### src/rtl/c7bbiu_arbiter.sv
// Round-robin IFU/LSU request arbiter and single-transaction tracker for the BIU AXI stage.
// Grant and request bus are registered one cycle after arbitration; new requests wait in IDLE until the outstanding one completes or times out.
module c7bbiu_arbiter #(
  parameter logic [3:0]  RID_IFU     = 4'h0,
  parameter logic [3:0]  RID_LSU     = 4'h1,
  parameter logic [7:0]  IFU_RD_LEN  = 8'd0,
  parameter logic [15:0] TIMEOUT_CYC = 16'd1024
) (
  input  logic        clk,
  input  logic        resetn,
  input  logic        ifu_biu_rd_req,
  input  logic [31:0] ifu_biu_rd_addr,
  input  logic        lsu_biu_rd_req,
  input  logic [31:0] lsu_biu_rd_addr,
  input  logic [2:0]  lsu_biu_rd_size,
  input  logic        lsu_biu_wr_req,
  input  logic [31:0] lsu_biu_wr_addr,
  input  logic [2:0]  lsu_biu_wr_size,
  input  logic [31:0] lsu_biu_wr_data,
  input  logic [3:0]  lsu_biu_wr_strb,
  input  logic        axi_rdata_ifu_val,
  input  logic        axi_rdata_lsu_val,
  input  logic        axi_write_lsu_val,
  output logic        biu_ifu_rd_gnt,
  output logic        biu_lsu_rd_gnt,
  output logic        biu_lsu_wr_gnt,
  output logic        arb_rd_val,
  output logic [3:0]  arb_rd_id,
  output logic [31:0] arb_rd_addr,
  output logic [1:0]  arb_rd_burst,
  output logic [7:0]  arb_rd_len,
  output logic [2:0]  arb_rd_size,
  output logic        arb_rd_lock,
  output logic [3:0]  arb_rd_cache,
  output logic [2:0]  arb_rd_prot,
  output logic        arb_wr_val,
  output logic [3:0]  arb_wr_id,
  output logic [31:0] arb_wr_addr,
  output logic [7:0]  arb_wr_len,
  output logic [2:0]  arb_wr_size,
  output logic [31:0] arb_wr_data,
  output logic [3:0]  arb_wr_strb,
  output logic        arb_wr_last,
  output logic        biu_timeout,
  output logic        biu_proto_err
);

  localparam logic [1:0] ST_IDLE   = 2'd0;
  localparam logic [1:0] ST_RD_IFU = 2'd1;
  localparam logic [1:0] ST_RD_LSU = 2'd2;
  localparam logic [1:0] ST_WR_LSU = 2'd3;

  logic [1:0]  state_q, state_d;
  logic        last_lsu_q, last_lsu_d;
  logic [15:0] cnt_q, cnt_d;
  logic        gnt_ifu_q, gnt_ifu_d, gnt_rd_q, gnt_rd_d, gnt_wr_q, gnt_wr_d;
  logic        rd_val_q, rd_val_d, wr_val_q, wr_val_d;
  logic        timeout_q, timeout_d, err_q, err_d;
  logic [3:0]  rd_id_q, rd_id_d;
  logic [31:0] rd_addr_q, rd_addr_d;
  logic [1:0]  rd_burst_q, rd_burst_d;
  logic [7:0]  rd_len_q, rd_len_d;
  logic [2:0]  rd_size_q, rd_size_d;
  logic [3:0]  wr_id_q, wr_id_d;
  logic [31:0] wr_addr_q, wr_addr_d;
  logic [2:0]  wr_size_q, wr_size_d;
  logic [31:0] wr_data_q, wr_data_d;
  logic [3:0]  wr_strb_q, wr_strb_d;
  logic        wr_last_q, wr_last_d;

  logic lsu_req, pick_ifu, pick_wr, pick_rd, cmp_match, stray, timeout_hit;

  always_comb begin
    lsu_req   = lsu_biu_wr_req | lsu_biu_rd_req;
    // Tie goes to whichever class was not granted last
    pick_ifu  = ifu_biu_rd_req & (~lsu_req | last_lsu_q);
    pick_wr   = ~pick_ifu & lsu_biu_wr_req;
    pick_rd   = ~pick_ifu & ~lsu_biu_wr_req & lsu_biu_rd_req;
    cmp_match = ((state_q == ST_RD_IFU) & axi_rdata_ifu_val) |
                ((state_q == ST_RD_LSU) & axi_rdata_lsu_val) |
                ((state_q == ST_WR_LSU) & axi_write_lsu_val);
    stray     = ((state_q != ST_RD_IFU) & axi_rdata_ifu_val) |
                ((state_q != ST_RD_LSU) & axi_rdata_lsu_val) |
                ((state_q != ST_WR_LSU) & axi_write_lsu_val);
    timeout_hit = (TIMEOUT_CYC != 16'd0) && (cnt_q == (TIMEOUT_CYC - 16'd1));
  end

  always_comb begin
    state_d    = state_q;
    last_lsu_d = last_lsu_q;
    cnt_d      = cnt_q;
    gnt_ifu_d  = 1'b0;
    gnt_rd_d   = 1'b0;
    gnt_wr_d   = 1'b0;
    rd_val_d   = 1'b0;
    wr_val_d   = 1'b0;
    timeout_d  = 1'b0;
    err_d      = err_q | stray;
    rd_id_d    = rd_id_q;
    rd_addr_d  = rd_addr_q;
    rd_burst_d = rd_burst_q;
    rd_len_d   = rd_len_q;
    rd_size_d  = rd_size_q;
    wr_id_d    = wr_id_q;
    wr_addr_d  = wr_addr_q;
    wr_size_d  = wr_size_q;
    wr_data_d  = wr_data_q;
    wr_strb_d  = wr_strb_q;
    wr_last_d  = wr_last_q;
    if (state_q == ST_IDLE) begin
      cnt_d = 16'd0;
      if (pick_ifu) begin
        state_d    = ST_RD_IFU;
        last_lsu_d = 1'b0;
        gnt_ifu_d  = 1'b1;
        rd_val_d   = 1'b1;
        rd_id_d    = RID_IFU;
        rd_addr_d  = ifu_biu_rd_addr;
        rd_burst_d = 2'b01;
        rd_len_d   = IFU_RD_LEN;
        rd_size_d  = 3'b010;
      end else if (pick_wr) begin
        state_d    = ST_WR_LSU;
        last_lsu_d = 1'b1;
        gnt_wr_d   = 1'b1;
        wr_val_d   = 1'b1;
        wr_id_d    = 4'h1;
        wr_addr_d  = lsu_biu_wr_addr;
        wr_size_d  = lsu_biu_wr_size;
        wr_data_d  = lsu_biu_wr_data;
        wr_strb_d  = lsu_biu_wr_strb;
        wr_last_d  = 1'b1;
      end else if (pick_rd) begin
        state_d    = ST_RD_LSU;
        last_lsu_d = 1'b1;
        gnt_rd_d   = 1'b1;
        rd_val_d   = 1'b1;
        rd_id_d    = RID_LSU;
        rd_addr_d  = lsu_biu_rd_addr;
        rd_burst_d = 2'b01;
        rd_len_d   = 8'd0;
        rd_size_d  = lsu_biu_rd_size;
      end
    end else if (cmp_match) begin
      state_d = ST_IDLE;
    end else if (timeout_hit) begin
      state_d   = ST_IDLE;
      timeout_d = 1'b1;
    end else if (cnt_q != 16'hFFFF) begin
      cnt_d = cnt_q + 16'd1;
    end
  end

  always_ff @(posedge clk or negedge resetn) begin
    if (!resetn) begin
      state_q    <= ST_IDLE;
      last_lsu_q <= 1'b1;
      cnt_q      <= 16'd0;
      gnt_ifu_q  <= 1'b0;
      gnt_rd_q   <= 1'b0;
      gnt_wr_q   <= 1'b0;
      rd_val_q   <= 1'b0;
      wr_val_q   <= 1'b0;
      timeout_q  <= 1'b0;
      err_q      <= 1'b0;
      rd_id_q    <= 4'h0;
      rd_addr_q  <= 32'h0;
      rd_burst_q <= 2'b00;
      rd_len_q   <= 8'h0;
      rd_size_q  <= 3'b000;
      wr_id_q    <= 4'h0;
      wr_addr_q  <= 32'h0;
      wr_size_q  <= 3'b000;
      wr_data_q  <= 32'h0;
      wr_strb_q  <= 4'h0;
      wr_last_q  <= 1'b0;
    end else begin
      state_q    <= state_d;
      last_lsu_q <= last_lsu_d;
      cnt_q      <= cnt_d;
      gnt_ifu_q  <= gnt_ifu_d;
      gnt_rd_q   <= gnt_rd_d;
      gnt_wr_q   <= gnt_wr_d;
      rd_val_q   <= rd_val_d;
      wr_val_q   <= wr_val_d;
      timeout_q  <= timeout_d;
      err_q      <= err_d;
      rd_id_q    <= rd_id_d;
      rd_addr_q  <= rd_addr_d;
      rd_burst_q <= rd_burst_d;
      rd_len_q   <= rd_len_d;
      rd_size_q  <= rd_size_d;
      wr_id_q    <= wr_id_d;
      wr_addr_q  <= wr_addr_d;
      wr_size_q  <= wr_size_d;
      wr_data_q  <= wr_data_d;
      wr_strb_q  <= wr_strb_d;
      wr_last_q  <= wr_last_d;
    end
  end

  assign biu_ifu_rd_gnt = gnt_ifu_q;
  assign biu_lsu_rd_gnt = gnt_rd_q;
  assign biu_lsu_wr_gnt = gnt_wr_q;
  assign arb_rd_val     = rd_val_q;
  assign arb_rd_id      = rd_id_q;
  assign arb_rd_addr    = rd_addr_q;
  assign arb_rd_burst   = rd_burst_q;
  assign arb_rd_len     = rd_len_q;
  assign arb_rd_size    = rd_size_q;
  assign arb_rd_lock    = 1'b0;
  assign arb_rd_cache   = 4'h0;
  assign arb_rd_prot    = 3'b000;
  assign arb_wr_val     = wr_val_q;
  assign arb_wr_id      = wr_id_q;
  assign arb_wr_addr    = wr_addr_q;
  assign arb_wr_len     = 8'd0;
  assign arb_wr_size    = wr_size_q;
  assign arb_wr_data    = wr_data_q;
  assign arb_wr_strb    = wr_strb_q;
  assign arb_wr_last    = wr_last_q;
  assign biu_timeout    = timeout_q;
  assign biu_proto_err  = err_q;

endmodule

### config.mk
export PLATFORM = ihp-sg13g2
export DESIGN_NAME = c7bbiu_arbiter
export DESIGN_NICKNAME = d
export VERILOG_FILES = /design/src/rtl/c7bbiu_arbiter.sv
export SDC_FILE = /design/constraint.sdc
export NUM_CORES = 1
export LEC_CHECK = 0
export ABC_AREA = 1
export BUFFER_PORTS_ARGS = -buffer_cell sg13g2_buf_1
export CORE_MARGIN = 25
export CORE_UTILIZATION = 38
export CTS_BUF_LIST = sg13g2_buf_8
export CTS_CLUSTER_DIAMETER = 30
export DETAILED_ROUTE_END_ITERATION = 7
export PLACE_DENSITY_LB_ADDON = 0.15
export SLEW_MARGIN = 5
export SYNTH_ARGS = -nofsm -noshare
export SYNTH_HDL_FRONTEND = slang
export SYNTH_SLANG_ARGS = --single-unit
### constraint.sdc
create_clock -name clk -period 2.3 [get_ports clk]
set_input_delay 0.345 -clock clk [delete_from_list [all_inputs] [get_ports clk]]
set_output_delay 0.345 -clock clk [all_outputs]
set_load 0.005 [all_outputs]
==> results <==
- The flow ran to the end, but the final reports show violations.
- The checks that failed: fanout limit.
- The inserted tap cell count is 0.
- STA classifies the critical path startpoint as a register.
- The clock passes through at most 3 buffers.
- The signal arrival time at the worst endpoint is 2.17 ns.
- The final estimated routing congestion in global placement is approximately 0.61.
- The violation count after the first detailed-routing iteration is between 150 and 200.
- Synthesis inferred approximately 130 register bits.
- After legalization and detailed placement, the total HPWL measured ~24 mm.
- The layout net count is ~1100.
- Along the worst path, the maximum fanout reaches 8.
- The routed layout has 5037 vias.
- Global routing consumed, on the Metal3 layer, around 13% of the routing resources.
- The fmax is 0.502 GHz.
- For this design, the slowest cell found on the critical path is sg13g2_dfrbpq_1.
- The critical path is of the register to register type.
- For this design, the sink count on the clock tree is between 100 and 150.
- In the final layout, the share of cells above drive strength 1 is 7.95%.
- The count of inserted antenna diode cells is 0.
- The number of global-route vias before repair is roughly 5400.
- The count of nets left with antenna violations once routing finished came out at 0.
- The number of DRC violations after detailed routing is 0.
- The time the final worst path needs with I/O delays and setup is 1.99 ns.
- The routing usage on Metal4 is 0%.
- The clock-pin slew on the worst setup and hold paths is about 0.02 ns.
- The headroom to the max-slew limit is between 80 and 90%.
- The critical path starts at cnt_q[0].
- On the final layout, the worst clock skew is between 0.01 and 0.015 ns.
- The latest clock arrival within the worst-skew pair is approximately 0.31 ns.
- Once layout is complete, the cells apart from fillers number about 900.
- From synthesis to final layout, the design area changed by 31.8%.
- The share of the yosys chip area belonging to registers is about three fifths.
- The max-cap violation count is 0.
- Summing every instance area after synthesis gives ~11000 um^2.
- After floorplanning, the core was divided into 44 placement rows.
- The die height is around 220 um.
- Leaving out fill and tap cells, the most frequent cells in the layout are sg13g2_buf_1, sg13g2_dfrbpq_1, sg13g2_o21ai_1.
- The number of endpoints with negative hold slack in the final report came to 0.
- The number of antenna violations at the first check in global routing is 0.
- Walking the worst path, the cells encountered are nand2_2 -> nor3_2 -> nand4_1 -> nor3_2 -> nand4_1 -> nor3_2 -> nand3_1 -> nand2_1 -> nand2_2 -> buf_1 -> buf_1 -> nand3_1 -> nand2_1.
- The highest cell delay on the worst timing path is between 0.2 and 0.25 ns.
- Dividing the detail-routed wire length by the instance count gives slightly above 30 um.
- The most numerous cell on the critical path is sg13g2_nor3_2.
- The leading cell type in the layout, fill and taps excluded is sg13g2_buf_1.
- The count of pins on the block boundary is roughly 290.
- The peak ir drop on the vdd network is ~6.7 mV.
- After global routing, the most crowded layer is Metal2.
- The detailed-routing iteration count for the pre-antenna-repair pass is 4.
- The count of buffers inserted at the top-level ports is about 260.
- The number of cells produced by synthesis is between 500 and 600.
- The final setup violation count is 0.
- The number of max-fanout violations in the final report was 1.
- For this design, the CTS-stage hold fixing added 0 buffers.
- The core region area is about 28000 um^2.
- The final critical path takes up 86.6% of the cycle.
- Global routing finished with a remaining overflow of 0.
- The number of max-slew violations in the final report came to 0.
- The startpoint identified for the worst hold timing path is lsu_biu_rd_size[2].
- The capturing element type of the critical path is a register.
- Ranked by total cell area, the synthesized netlist is headed by sg13g2_dfrbpq_1, sg13g2_mux2_1, sg13g2_o21ai_1.
- Power spread over the standard cell area amounts to 648 nW/um^2.
- The share of synthesized area in the top cell type comes to 60.9%.
- Buffers inserted during clock tree synthesis total approximately 50.
- Setup total negative slack on the finished layout was measured at 0 ns.
- The worst register-to-register path begins at cnt_q[0].
- Dividing the detail-routed via count by the number of cells gives around 5.5.
- The number of distinct library cells after synthesis is 23.
- The leakage power total is 950 nW.
- The root buffer cell chosen for the clock tree is sg13g2_buf_8.
- The depth of the CTS H-tree is 5.
- The data required time of the worst path is between 2 and 2.5 ns.
- The initial utilization of the core area, before any placement, comes to approximately 39%.
- The final wirelength is ~28 mm.
- The average cell area after synthesis is between 15 and 20 um^2.
- In the global route stage, overall resource usage came out at about 8%.
- The clock tree from TritonCTS is built.
- The largest net degree at the start of global routing is 17.
- The Metal2 track demand over resource in global routing is roughly a fifth.
- Total power for the finished layout comes to 0.00921 W.
- The library cell occupying the most area in the post-synthesis netlist is sg13g2_dfrbpq_1.
- The classification of the worst-slack hold path is input pin to register.
- At the pin with the least slew margin, the transition time is about 0.47 ns.
- The first-pass GRT wire length is around 42 mm.
- In this run the horizontal extent of the chip is 218 um.
- Setup repair after global routing left no endpoint under its margin.
- The floorplan step defined a die boundary enclosing approximately 48000 um^2.
- For this run, the number of Yosys warnings is 1.
- Counting tap cells, the placed design contains a total of approximately 860 instances.
==> worst paths after layout <==
kind,end,slack [ns],depth (start not counted)
max,cnt_q[2],0.31,13
min,arb_rd_size[2],0.22,3
max reg2reg,cnt_q[2],0.31,13
min reg2reg,arb_rd_addr[2],0.29,2
max in group asynchronous,arb_rd_addr[8],1.36,3
min in group asynchronous,cnt_q[6],0.48,2
==> cells by family (layout without fill, tap and decap cells) <==
kind of cell	after synthesis	in the layout	synth area share [%]
and+or+nand+nor	190	190	15.0
DFF	134	134	60.9
buffers and inverters	91	418	5.84
AOI/OAI and AO/OA	74	74	6.28
muxes	71	71	11.9
other	1	31	0.0673
==> where the power goes <==
group / total, W / internal [W] / switching (W)
Sequential: 0.00485 / 0.00452 / 0.000330
Clock: 0.00231 / 0.00156 / 0.000746
Combinational: 0.00205 / 0.000997 / 0.00105
Total: 0.00921 / 0.00708 / 0.00213
==> Yosys cell counts <==
cell type	instances
sg13g2_buf_2	1
sg13g2_a21o_1	1
sg13g2_buf_1	62
sg13g2_tielo	1
sg13g2_nand2b_1	35
sg13g2_nor2_1	25
sg13g2_nor3_2	3
sg13g2_and3_1	1
sg13g2_nor4_1	2
sg13g2_or2_1	1
sg13g2_dfrbpq_1	134
sg13g2_o21ai_1	72
sg13g2_buf_8	1
sg13g2_nand2_1	67
sg13g2_nor3_1	15
sg13g2_nand4_1	3
sg13g2_nand2_2	13
sg13g2_mux2_1	71
sg13g2_inv_1	27
sg13g2_a22oi_1	1
sg13g2_and2_1	2
sg13g2_nand3_1	21
sg13g2_nor2b_1	2
==> per-stage QoR <==
step | instance area, um^2 | hold slack (ns) | worst slack [ns] | utilization, %
after detailed placement | 13000 | 0.281 | 0.251 | 46.6
after global placement | 13000 | 0.276 | 0.380 | 46.6
final | 14200 | 0.223 | 0.308 | 50.9
after CTS | 14200 | 0.205 | 0.253 | 50.8
after global routing | 14200 | 0.181 | 0.0392 | 50.9
after floorplan | 11000 | 0.271 | 0.663 | -
==> per-layer routing <==
layer | share of wire (%) | wire [um]
Metal5 | 0 | 0
Metal4 | 0.89 | 251
Metal3 | 46 | 13000
Metal2 | 53 | 15000
==> sequential cells by signal, summed over array words and instances (netlist names), 2 cells and up <==
signal,cells
arb_wr_strb,4
state_q,2
arb_rd_size,3
cnt_q,16
arb_rd_addr,32
arb_wr_addr,32
arb_wr_size,3
arb_wr_data,32
==> repair_timing <==
| item | CTS | global route |
|---|---|---|
| setup buffers | 0 | 2 |
| resized for setup | 0 | 0 |
| setup endpoints to repair | 0 | 7 |
==> layout make-up <==
type | instances | area [um^2]
flip-flops and latches | 134 | 6560
multi-input cells | 335 | 3580
inverters | 27 | 147
fillers | 1582 | 13700
tie cells | 31 | 225
clock buffers | 49 | 1160
repair buffers | 336 | 2510
clock inverters | 6 | 32.7
==> critical path, delay by kind of cell, from the launching register on <==
kind	cells	cell delay [ns]
and+or+nand+nor	11	1.35
buffers and inverters	2	0.31
DFF	1	0.22
Power figures use the tool's default switching activity.
